[src/rtl/usb_data_buffer.sv]
// usb_data_buffer
//   Shared 64-byte FIFO between the USB RX/TX datapaths and the host side.
//   Writers: RX datapath (store_rx_packet_data/rx_packet_data) and host TX
//   load (store_tx_data/tx_data); RX wins when both strobe together.
//   Readers: host (get_rx_data) and TX datapath (get_tx_packet_data); both
//   strobes together count as a single read.  Read data appears one cycle
//   after an accepted read and is held until the next accepted read.
// Ports
//   clk, n_rst            clock, asynchronous active-low reset
//   store_rx_packet_data  RX write strobe,  rx_packet_data  RX write byte
//   store_tx_data         host write strobe, tx_data        host write byte
//   get_rx_data           host read strobe
//   get_tx_packet_data    TX read strobe
//   flush, clear          synchronous empty requests (highest priority)
//   rx_data/tx_packet_data read data register (same register, two views)
//   buffer_occupancy      bytes stored, 0..DEPTH
//   buffer_full/empty     combinational occupancy flags
//   overflow/underflow    registered one-cycle error pulses
module usb_data_buffer #(
  parameter int unsigned DEPTH  = 64,
  parameter int unsigned ADDR_W = 6,
  parameter int unsigned OCC_W  = 7
) (
  input  logic             clk,
  input  logic             n_rst,
  input  logic             store_rx_packet_data,
  input  logic [7:0]       rx_packet_data,
  input  logic             store_tx_data,
  input  logic [7:0]       tx_data,
  input  logic             get_rx_data,
  input  logic             get_tx_packet_data,
  input  logic             flush,
  input  logic             clear,
  output logic [7:0]       rx_data,
  output logic [7:0]       tx_packet_data,
  output logic [OCC_W-1:0] buffer_occupancy,
  output logic             buffer_full,
  output logic             buffer_empty,
  output logic             overflow,
  output logic             underflow
);

  logic [7:0]        mem_q [DEPTH];
  logic [ADDR_W-1:0] wr_ptr_q, wr_ptr_d;
  logic [ADDR_W-1:0] rd_ptr_q, rd_ptr_d;
  logic [OCC_W-1:0]  occ_q, occ_d;
  logic [7:0]        data_q, data_d;
  logic              ovf_q, ovf_d;
  logic              unf_q, unf_d;

  logic              wr_req, rd_req, empty_req;
  logic              is_full, is_empty;
  logic              wr_acc, rd_acc;
  logic [7:0]        wr_byte;

  assign wr_req    = store_rx_packet_data | store_tx_data;
  assign rd_req    = get_rx_data | get_tx_packet_data;
  assign empty_req = flush | clear;
  assign wr_byte   = store_rx_packet_data ? rx_packet_data : tx_data;

  assign is_full  = (occ_q == OCC_W'(DEPTH));
  assign is_empty = (occ_q == '0);

  // A write at full is only accepted when a read frees the slot in the same
  // cycle; wr_ptr == rd_ptr then, and the read still sees the old byte.
  assign rd_acc = rd_req & ~is_empty & ~empty_req;
  assign wr_acc = wr_req & (~is_full | rd_acc) & ~empty_req;

  always_comb begin
    wr_ptr_d = wr_ptr_q;
    rd_ptr_d = rd_ptr_q;
    occ_d    = occ_q;
    data_d   = data_q;
    ovf_d    = 1'b0;
    unf_d    = 1'b0;
    if (empty_req) begin
      wr_ptr_d = '0;
      rd_ptr_d = '0;
      occ_d    = '0;
    end else begin
      if (wr_acc) wr_ptr_d = wr_ptr_q + 1'b1;
      if (rd_acc) begin
        rd_ptr_d = rd_ptr_q + 1'b1;
        data_d   = mem_q[rd_ptr_q];
      end
      case ({wr_acc, rd_acc})
        2'b10:   occ_d = occ_q + 1'b1;
        2'b01:   occ_d = occ_q - 1'b1;
        default: occ_d = occ_q;
      endcase
      // Dual-strobe collision drops the TX byte even when the RX byte lands.
      ovf_d = (store_rx_packet_data & store_tx_data) | (wr_req & ~wr_acc);
      unf_d = rd_req & is_empty;
    end
  end

  always_ff @(posedge clk or negedge n_rst) begin
    if (!n_rst) begin
      wr_ptr_q <= '0;
      rd_ptr_q <= '0;
      occ_q    <= '0;
      data_q   <= '0;
      ovf_q    <= 1'b0;
      unf_q    <= 1'b0;
    end else begin
      wr_ptr_q <= wr_ptr_d;
      rd_ptr_q <= rd_ptr_d;
      occ_q    <= occ_d;
      data_q   <= data_d;
      ovf_q    <= ovf_d;
      unf_q    <= unf_d;
    end
  end

  // Storage array carries no reset.
  always_ff @(posedge clk) begin
    if (wr_acc) mem_q[wr_ptr_q] <= wr_byte;
  end

  assign rx_data          = data_q;
  assign tx_packet_data   = data_q;
  assign buffer_occupancy = occ_q;
  assign buffer_full      = is_full;
  assign buffer_empty     = is_empty;
  assign overflow         = ovf_q;
  assign underflow        = unf_q;

endmodule
[config.mk]
export PLATFORM = asap7
export DESIGN_NAME = usb_data_buffer
export DESIGN_NICKNAME = d
export VERILOG_FILES = /design/src/rtl/usb_data_buffer.sv
export SDC_FILE = /design/constraint.sdc
export NUM_CORES = 1
export LEC_CHECK = 0
export BUFFER_PORTS_ARGS = -buffer_cell BUFx4_ASAP7_75t_R
export CAP_MARGIN = 20
export CORE_UTILIZATION = 57
export CORNER = WC
export CTS_BUF_LIST = BUFx16f_ASAP7_75t_R
export CTS_CLUSTER_SIZE = 16
export DETAILED_ROUTE_END_ITERATION = 12
export PLACE_DENSITY_LB_ADDON = 0.25
export SYNTH_ARGS = -nofsm -noshare
export SYNTH_HDL_FRONTEND = slang
export SYNTH_SLANG_ARGS = --single-unit
[constraint.sdc]
# times in ps, capacitances in fF
create_clock -name clk -period 550 [get_ports clk]
set_clock_uncertainty 5 [all_clocks]
set_input_delay 165 -clock clk [delete_from_list [all_inputs] [get_ports clk]]
set_output_delay 165 -clock clk [all_outputs]
set_load 3 [all_outputs]
Word level (Yosys, flattened, before mapping)
Memories as Yosys holds them, arrays and structs flattened. A register that Yosys moved wholly into a read port is not among the register bits.
Index checks and enable logic that the tools add are counted.
Word-level totals
  latch bits: 0
  memories: 1
  memory bits (writable): 512
  output and inout port bits: 27
  word-level logic and storage cells: 46
  input port bits: 24
  memory bits (read-only): 0
  bits in registers: 21
Memories
  mem_q: depth 64, width 8, rd ports 1, clocked after Yosys merged registers in 1, write ports 1, line 43  | logic [7:0] mem_q [DEPTH];
Cells by class
  shift-type cells: 0
  magnitude comparators: 0
  add/subtract/negate cells: 4
  mux-type cells: 11
  equality and inequality tests: 3
  multiply operators: 0
  div/mod/pow operators: 0
  bitwise operators: 16
  reductions and logical operators: 6
Operators by type and width (count)
  $mux W6: 4
  $pmux W7 S2: 1
  $add A6 B1 Y6 const B: 2
  $mux W8: 1
  $add A7 B1 Y7 const B: 1
  $and A1 B1 Y1: 7
  $eq A7 B7 Y1 const B: 1
  $logic_not A7 Y1: 1
  $mux W7: 1
  $sub A7 B1 Y7 const B: 1
  $or A1 B1 Y1: 5
  $mux W1: 4
  $not A1 Y1: 4
  $reduce_bool A2 Y1: 2
  $reduce_bool A3 Y1: 1
  $eq A2 B1 Y1 const B: 1
  $eq A2 B2 Y1 const B: 1
  $reduce_and A2 Y1: 1
  $logic_not A1 Y1: 1

Longest topological paths before layout
Gate-level depths: netlist of run 1.
  depth after elaboration: 11
  mapped depth: 10
  depth with buffers taken out: 9

Worst setup path after synthesis of run 1
Ideal clock, no wire load.
  path kind: flip-flop to flip-flop
  from: reg occ_q[1] (netlist: buffer_occupancy[1])
  to: reg occ_q[4] (netlist: buffer_occupancy[4])
  slack: -40.2 ps
  buffers on the path: 0
  arrival: 545.5 ps
  stages on the path, launching flop included: 10
  required time: 505.3 ps
  period minus slack after synthesis: 590.2 ps
  setup time: 39.7 ps
  cells stage by stage: DFFASRHQNx1 > AND2x4 > NAND3x1 > AND3x1 > INVx2 > FAx1 > NOR2x1 > AO32x1 > XNOR2x2 > OAI22x1
On the way
  longest elaborated chain between the ends: 10
  elaborated cells between the ends (all ways): 16
  those cells by class: add/sub: 2; eq/ne: 3; mux: 2; bitwise: 7; reduce/logical: 2
Ends and longest elaborated chain
  start: declaration: line 46  | logic [OCC_W-1:0] occ_q, occ_d;
  start signal: assignment: line 101  | occ_q <= '0;
  start signal: assignment: line 108  | occ_q <= occ_d;
  $logic_not A7 Y1: line 62  | assign is_empty = (occ_q == '0);
  $not A1 Y1: line 66  | assign rd_acc = rd_req & ~is_empty & ~empty_req;
  $and A1 B1 Y1 (2 in a row): line 66
  $or A1 B1 Y1: line 67  | assign wr_acc = wr_req & (~is_full | rd_acc) & ~empty_req;
  $and A1 B1 Y1 (2 in a row): line 67
  $eq A2 B1 Y1 or $eq A2 B2 Y1 (tied branches): line 86  | case ({wr_acc, rd_acc})
  $pmux W7 S2: line 86
  $mux W7: line 76  | if (empty_req) begin
Parallel ways exist; a longest one is shown, timed or not.
A chain may end at the register's enable or synchronous reset.

==> reports/metrics.cfg, run 1 <==
[critical_path]
reg2reg_depth=8
cp-start-kind=register
crit_slowest_cell=DFFASRHQNx1
path_depth=8
rrSetupSlack_ps=-15
endpoint_kind=register
crit_start=rd_ptr_q[0]$_DFFE_PN0P_
worstSetupEndpoint=rx_data[6]$_DFFE_PN0P_
reg2reg_to=rx_data[6]$_DFFE_PN0P_
cpPeakStageDelay_ps=99
criticalPathCategory=register to register
cp_max_fo=43
path_delay_family=compound AO/OA/AOI/OAI gates
critPathArrivalTime_ps=662
r2r_start=rd_ptr_q[0]$_DFFE_PN0P_
path_buf_inv=3
critPathRequiredTime_ps=647
path_cells=BUFx6f, INVx13, BUFx2, NAND2x1, AO33x2, OR5x1, OA211x2, AO22x1

[logic_synthesis]
avgSynthCellArea_sq_um=0.1278
syn-instance-count=2974
synth.top_cells.by_count=NAND2x1, OA21x2, DFFHQNx1, INVx1, BUFx2
synth_top_area_share_pct=39.30
netlist_area_sq_um=379.9
yosysSeqAreaShare_pct=42.19
synth-seq-cells=541
synth_largest_area_cell=DFFHQNx1
synth-warning-count=1
synth_cell_type_count=37
yosysMostFrequentCell=NAND2x1
netlist_top_cells_area=DFFHQNx1, NAND2x1, OA21x2
async_reset_ff_share_pct=5.360
ys.flop_type=DFFHQNx1

[sta]
setup_viol=21
tightestPinTransition_ps=235.7
tns_ps=-92.35
rsz0062_at_grt=true
slew_violations=0
min_period_ps=564.7
fin_crit_sh_pct=102.7
setup_slack_ps=-14.65
relSlewSlack_pct=26.35
final_hold_viol_count=0
clock.fmax_mhz=1771

[clock_tree]
cts_buffers=39
tritoncts=done
htreeDepth=2
clock_path_buffers=3
clock-sinks=541
root_buffer=BUFx16f
path_clk_slew_ps=21
clk_latency_ps=109

[worst_hold_path]
worstHoldPathType=input port to asynchronous set/reset pin

[power]
ir_drop_uv=3327
leakage_uw=5.981
fin_total_pwr_uw=2038
power_density_mw_per_mm2=4866

[global_routing]
grt_pass1_vias=23950
grt_usage_pct=13.38
grt_pass1_wl_microns=13150
grt_max_degree=45
overflow=0

[final_layout]
synthToLayoutAreaGrowth_pct=10.24
drive_gt1_share_pct=41.34
nets=3171
fillers=3385
n_antenna_cell=0
layoutNonFillerInstCount=3390

[routing]
vias_per_cell=8.006
vias=27140
wl_m3_microns=4427
drc=0
drt-wirelength-per-cell_microns=2.603
drt-total-wl_microns=8823
wl_m2_microns=3175
wl_m4_microns=1000
drtIter0Drc=618
ant_nets=0
firstDrtPassIters=5

[die]
fp-row-count=95
die_area_sq_um=773.8
core_area_sq_um=660.7
start_util_pct=57.51
die_w_microns=27.82
die_height_microns=27.82
io-pin-count=51

[placed_design]
dpl.cell_count=3271
gp_congestion=0.5977
place.detailed.hpwl_microns=6033
port_buffers=50

[status]
status=complete, but fails checks
violations=setup timing

[flow_run]
max-cap-violations=0

[area by class of cell]
class                      count  area [sq um]  area share, %
sequential                   541         160.3          38.27
clock buffer                  39         12.51          2.987
tie                           29         1.268         0.3029
inverter                     224         10.09          2.409
multi-input combinational   1932         190.6          45.52
clock inverter                 8        0.4666         0.1114
tap                          238         6.940          1.657
timing repair buffer         379         36.63          8.744
[per-stage QoR]
step           area, sq um  hold WS [ps]  util, %  worst slack, ps
2_1_floorplan        384.7         71.97        -           -20.18
3_3_place_gp         396.6         74.09    60.02           -79.96
3_5_place_dp         396.6         77.48    60.02           -86.80
4_1_cts              411.7         65.28    62.31           -29.80
5_1_grt              418.8         64.40    63.39           -17.66
6_report             418.8         67.90    63.39           -14.65
[cell usage in the layout, fill, tap and decap left out, types with 9 or more instances in the layout]
| cell type | netlist | routed |
|---|---|---|
| AO21x1 | 157 | 149 |
| OR5x1 | 9 | 9 |
| AO32x1 | 13 | 13 |
| AND2x2 | 46 | 44 |
| DFFHQNx1 | 512 | 512 |
| NAND2x2 | 9 | 26 |
| BUFx2 | 206 | 180 |
| OR2x6 | 0 | 11 |
| OA211x2 | 190 | 190 |
| OA21x2 | 534 | 534 |
| OR2x2 | 31 | 15 |
| OR3x1 | 35 | 35 |
| OAI21x1 | 10 | 10 |
| DFFASRHQNx1 | 29 | 29 |
| OR4x1 | 42 | 41 |
| TIEHIx1 | 1 | 29 |
| NOR2x1 | 18 | 16 |
| INVx1 | 220 | 223 |
| BUFx16f | 0 | 39 |
| AO22x1 | 14 | 14 |
| BUFx3 | 67 | 63 |
| BUFx4 | 0 | 48 |
| NAND2x1 | 739 | 724 |
| BUFx6f | 4 | 74 |
| AND3x1 | 25 | 24 |
| AO33x2 | 24 | 24 |
[per-layer routing]
metal / global-route usage [%] / part of all wire [%] / up-vias
M1: - / - / 10210
M2: 31.35 / 36 / 15060
M3: 28.26 / 50 / 1684
M4: 2.956 / 11 / 186
M5: 2.441 / 2.4 / 4
M6: 0 / 0.057 / 0
M7: 0 / 0 / -
[worst register-to-register path, stage delays in order (launching register included)]
cell	delay, ps
DFFASRHQNx1	99
BUFx6f	47
INVx13	38
BUFx2	100
NAND2x1	23
AO33x2	66
OR5x1	74
OA211x2	62
AO22x1	43
[how the worst min path moves through the flow]
stage                                start                      to  cells past startpoint  slack [ps]
floorplan           mem_q[36][0]$_DFFE_PP_  mem_q[36][0]$_DFFE_PP_                      1          72
global placement    mem_q[36][0]$_DFFE_PP_  mem_q[36][0]$_DFFE_PP_                      1          74
detailed placement  mem_q[36][0]$_DFFE_PP_  mem_q[36][0]$_DFFE_PP_                      1          77
CTS                                  n_rst      overflow$_DFF_PN0_                      1          65
global route                         n_rst      overflow$_DFF_PN0_                      1          64
finish                               n_rst      overflow$_DFF_PN0_                      1          68
[cell families after synthesis]
group	after synthesis	synth area share, %
buffers and inverters	504	8.419
other	1	0.01151
DFF	541	42.19
and+or+nand+nor	968	22.76
adders and majority gates	1	0.05372
AOI/OAI and AO/OA	953	26.31
xor gates and xnor gates	6	0.2533
[state kept, by name, indices dropped and copies added, names as in the netlist]
register	count
rd_ptr_q	6
overflow	1
wr_ptr_q	6
mem_q	512
buffer_occupancy	7
underflow	1
rx_data	8
[power by group]
group	internal, uW	switching [uW]
sequential	963	27.1
clock	383	320
combinational	162	177
total	1510	524
[what timing repair did]
action | 4_1_cts | 5_1_grt
setup buffers | 6 | 62
hold buffers | 0 | 0
pin swaps | 3 | 3
setup endpoints to repair | 36 | 189
resized for setup | 33 | 46
cloned | 0 | 4
Power figures use the tool's default switching activity.
==> run 2: changes to the inputs <==
Settings changed: BUFFER_PORTS_ARGS -buffer_cell BUFx4_ASAP7_75t_R to unset, DONT_BUFFER_PORTS set to 1, GPL_TIMING_DRIVEN set to 0.
==> run 2 against run 1 <==
Against the previous run:
- the run still ends with setup timing unresolved
- power rose by 2.5%
- critical path depth rose by 1
- sequential cell count unchanged
- wire length increased by 38%
- clock power is 4.1% higher
- clock-buffer cell count rose by 2
- combinational power is 6.4% higher
- design area shrank 0.29%
- die area is the same
- setup slack lost 12 ps
- sequential power barely moved
- critical path type unchanged
- largest cell class unchanged
==> reports/metrics.cfg, run 2 (synthesis results as in run 1) <==
[critical_path]
path_delay_family=simple AND/OR/NAND/NOR gates
crit_slowest_cell=DFFASRHQNx1
path_buf_inv=3
crit_start=rd_ptr_q[2]$_DFFE_PN0P_
rrSetupSlack_ps=-27
criticalPathCategory=register to register
critPathArrivalTime_ps=675
cp_max_fo=8
cpPeakStageDelay_ps=109
cp-start-kind=register
critPathRequiredTime_ps=648
endpoint_kind=register
r2r_start=rd_ptr_q[2]$_DFFE_PN0P_
reg2reg_to=rx_data[4]$_DFFE_PN0P_
path_cells=BUFx3, AND2x2, BUFx6f, OA211x2, OR5x1, AND3x1, OR3x1, OA211x2, BUFx2
worstSetupEndpoint=rx_data[4]$_DFFE_PN0P_
reg2reg_depth=9
cp_common_cell=OA211x2
path_depth=9

[routing]
ant_nets=0
drtIter0Drc=770
firstDrtPassIters=4
wl_m3_microns=5824
wl_m2_microns=3648
drt-total-wl_microns=12130
vias_per_cell=8.901
vias=29710
drt-wirelength-per-cell_microns=3.635
drc=0
wl_m4_microns=1989

[final_layout]
mostFrequentLayoutCell=NAND2x1
layout_common_cells=NAND2x1, OA21x2, DFFHQNx1
regMostFlops=mem_q
nets=3118
n_antenna_cell=0
synthToLayoutAreaGrowth_pct=9.916
fin_util_pct=63.21
largest_reg_flops=512
drive_gt1_share_pct=40.71

[clock_tree]
root_buffer=BUFx16f
hold_buffers=0
tritoncts=done
htreeDepth=2
path_clk_slew_ps=23
clock_path_buffers=3
clk_latency_ps=110
clock-sinks=541
cts_buffers=39

[die]
die_w_microns=27.82
die_area_sq_um=773.8
io-pin-count=51
core_area_sq_um=660.7
fp-row-count=95
die_height_microns=27.82
start_util_pct=57.51

[sta]
tns_ps=-174.3
rsz0062_at_grt=true
clock.fmax_mhz=1733
setup_viol=36
fin_crit_sh_pct=104.9
relSlewSlack_pct=53.20
slew_violations=0
final_hold_viol_count=0
min_period_ps=577.1
tightestPinTransition_ps=149.8
setup_slack_ps=-27.09

[worst_hold_path]
worstHoldPathType=input port to asynchronous set/reset pin

[global_routing]
grt_max_degree=30
grt_usage_pct=18.35
overflow=0
grt_pass1_wl_microns=16670
grt_pass1_vias=25430

[placed_design]
gp_congestion=0.6646
port_buffers=0
place.detailed.hpwl_microns=8298

[power]
power_density_mw_per_mm2=5004
leakage_uw=6.015
fin_total_pwr_uw=2090
ir_drop_uv=3384

[status]
violations=setup timing
status=complete, but fails checks

[flow_run]
max-cap-violations=0

[run 2: changes by cell type in the layout (fill, tap and decap cells not counted), sizes merged]
cell,previous run,this run
OR2,33,31
BUF,418,371
INV,232,231
NAND2,750,748
[run 2: stage by stage]
step / instance area [sq um] / cells / setup WS [ps] / hold WS [ps]
after floorplan: 384.7 / 3002 / -20.18 / 71.97
after global placement: 391.6 / 3240 / -110.0 / 76.26
after detailed placement: 391.6 / 3240 / -115.1 / 77.17
after CTS: 411.6 / 3320 / -21.47 / 8.989
after global routing: 417.6 / 3338 / -24.42 / 11.86
final: 417.6 / 3338 / -27.09 / 17.22
[run 2: routing by layer]
| layer | GRT usage [%] | share of wire, % | vias up |
|---|---|---|---|
| M2 | 39.20 | 30 | 16140 |
| M7 | 0.1520 | 0.17 | - |
| M4 | 6.998 | 16 | 432 |
| M6 | 0.1765 | 0.32 | 10 |
| M1 | - | - | 10100 |
| M5 | 5.920 | 5.0 | 25 |
| M3 | 37.54 | 48 | 3015 |
[run 2: layout make-up]
cell class | instances | area, sq um
multi-input combinational | 1928 | 190.8
sequential | 541 | 160.3
clock inverter | 7 | 0.3208
clock buffer | 41 | 13.15
timing repair buffer | 73 | 7.042
fill | 3342 | 243.1
tie | 29 | 1.268
buffer | 257 | 27.82
tap | 238 | 6.940
inverter | 224 | 9.973
[run 2: timing repair]
action | CTS | global route
pin swaps | 23 | 18
setup buffers | 40 | 24
endpoints found under the setup margin | 520 | 246
resized for setup | 140 | 126
endpoints found under the hold margin | 0 | 0
cloned | 4 | 5
[run 2: worst min-delay path by stage]
stage                           start                               to  slack (ps)  cells past startpoint
2_1_floorplan  mem_q[36][0]$_DFFE_PP_           mem_q[36][0]$_DFFE_PP_          72                      1
3_3_place_gp   mem_q[36][0]$_DFFE_PP_           mem_q[36][0]$_DFFE_PP_          76                      1
3_5_place_dp   mem_q[36][0]$_DFFE_PP_           mem_q[36][0]$_DFFE_PP_          77                      1
4_1_cts                         n_rst  buffer_occupancy[5]$_DFFE_PN0P_           9                      0
5_1_grt                         n_rst               overflow$_DFF_PN0_          12                      0
6_report                        n_rst               overflow$_DFF_PN0_          17                      0
[run 2: report_power, final]
group	leakage (uW)	internal (uW)	switching, uW
Sequential	1.68	962	27.7
Combinational	4.04	147	215
Clock	0.293	401	331
==> run 3: changes to the inputs <==
Clock period 550 ps to 490 ps, I/O delays scaled along.
==> run 3 against run 2 <==
Against the previous run:
- the run still ends with setup timing unresolved
- wire length up 6.4%
- setup slack worse by 39 ps
- sequential share of layout area down 3.4 points
- power up 14%
- die area unchanged
- first-iteration DRC count up 16%
- sequential cell count unchanged
- maximum frequency up 3.9%
- critical path type unchanged
- non-clock buffer count up 142
- cell count up 4.5%
- clock-buffer cell count unchanged
- design area up 9.9%
==> reports/metrics.cfg, run 3 (synthesis results as in run 1) <==
[routing]
wl_m2_microns=3664
wl_m3_microns=5908
ant_nets=0
drt-total-wl_microns=12920
firstDrtPassIters=4
drc=0
wl_m4_microns=2358
drt-wirelength-per-cell_microns=3.702
drtIter0Drc=897
vias=31000
vias_per_cell=8.886

[sta]
rsz0062_at_grt=true
final_hold_viol_count=0
setup_slack_ps=-65.65
tns_ps=-16762
min_period_ps=555.7
tightestPinTransition_ps=215.0
clock.fmax_mhz=1800
relSlewSlack_pct=32.82
slew_violations=0
setup_viol=521
fin_crit_sh_pct=113.4

[clock_tree]
tritoncts=done
clock_path_buffers=3
clk_latency_ps=110
htreeDepth=2
root_buffer=BUFx16f
path_clk_slew_ps=20
clock-sinks=541
cts_buffers=39

[power]
power_density_mw_per_mm2=5179
ir_drop_uv=3277
leakage_uw=7.276

[final_layout]
n_antenna_cell=0
layout_common_cells=NAND2x1, OA21x2, DFFHQNx1
finalInstanceArea_sq_um=458.8
synthToLayoutAreaGrowth_pct=20.75
mostFrequentLayoutCell=NAND2x1
largest_reg_flops=512
regMostFlops=mem_q
drive_gt1_share_pct=48.63
nets=3268

[global_routing]
grt_max_degree=29
grt_pass1_vias=26270
grt_pass1_wl_microns=17120
grt_usage_pct=18.86
overflow=0

[die]
die_w_microns=27.82
die_area_sq_um=773.8
die_height_microns=27.82
fp-row-count=95
io-pin-count=51
core_area_sq_um=660.7
start_util_pct=57.51

[critical_path]
crit_slowest_cell=DFFASRHQNx1
critPathRequiredTime_ps=570
endpoint_kind=register
cp_max_fo=7
critPathArrivalTime_ps=635
path_buf_inv=3
path_delay_family=simple AND/OR/NAND/NOR gates
cpPeakStageDelay_ps=102
rrSetupSlack_ps=-66
path_cells=AND4x2, AND4x2, OR2x2, BUFx6f, OR4x2, OR4x1, BUFx6f, BUFx2, NAND2x1, OA21x2
criticalPathCategory=register to register
cp-start-kind=register

[flow_run]
max-cap-violations=0

[placed_design]
port_buffers=0
place.detailed.hpwl_microns=8305
placed_area_sq_um=397.2
gp_congestion=0.6791
dp_slack_ps=-170.1

[status]
violations=setup timing
status=complete, but fails checks

[worst_hold_path]
worstHoldPathType=input port to asynchronous set/reset pin

## run 3: per-stage QoR
stage,power [uW],utilization (%),cells,hold slack (ps)
after floorplan,1420,-,3002,71.97
after global placement,1508,60.12,3240,79.21
after detailed placement,1512,60.12,3240,78.51
after CTS,2342,65.97,3398,21.28
after global routing,2399,69.44,3489,20.53
final,2376,69.44,3489,25.30
## run 3: layer usage
layer / global-route usage (%) / share of wire (%)
M6: 0 / 0.15
M4: 7.929 / 18
M7: 0.5066 / 0.49
M2: 39.48 / 28
M3: 37.07 / 46
M5: 8.158 / 7.0
## run 3: path summary, 6_finish.rpt
kind,from,end,cells after the start
max,buffer_occupancy[5]$_DFFE_PN0P_,mem_q[61][3]$_DFFE_PP_,10
min,n_rst,wr_ptr_q[3]$_DFFE_PN0P_,1
max reg2reg,buffer_occupancy[5]$_DFFE_PN0P_,mem_q[61][3]$_DFFE_PP_,10
min reg2reg,mem_q[36][0]$_DFFE_PP_,mem_q[36][0]$_DFFE_PP_,1
max in group asynchronous,n_rst,wr_ptr_q[4]$_DFFE_PN0P_,1
min in group clk,store_tx_data,overflow$_DFF_PN0_,2
## run 3: repair_timing
| item | in CTS | in global routing |
|---|---|---|
| endpoints found under the hold margin | 28 | 0 |
| hold buffers | 2 | 0 |
| setup buffers | 103 | 55 |
| cloned | 27 | 36 |
| setup endpoints to repair | 535 | 527 |
| pin swaps | 56 | 41 |
| gates resized for setup | 406 | 335 |
## run 3: power by group
part | switching [uW] | internal, uW | total, uW
Sequential | 35.0 | 1080 | 1120
Combinational | 248 | 184 | 437
Clock | 372 | 450 | 822
Total | 655 | 1710 | 2380
## run 3: final cells by class
type                       instances  area (sq um)
multi-input combinational       1936         202.7
fill                            3095         201.9
sequential                       541         160.3
buffer                           257         36.07
timing repair buffer             215         27.72
clock buffer                      41         13.15
inverter                         224         10.22
tap                              238         6.940
tie                               29         1.268
clock inverter                     8        0.3645
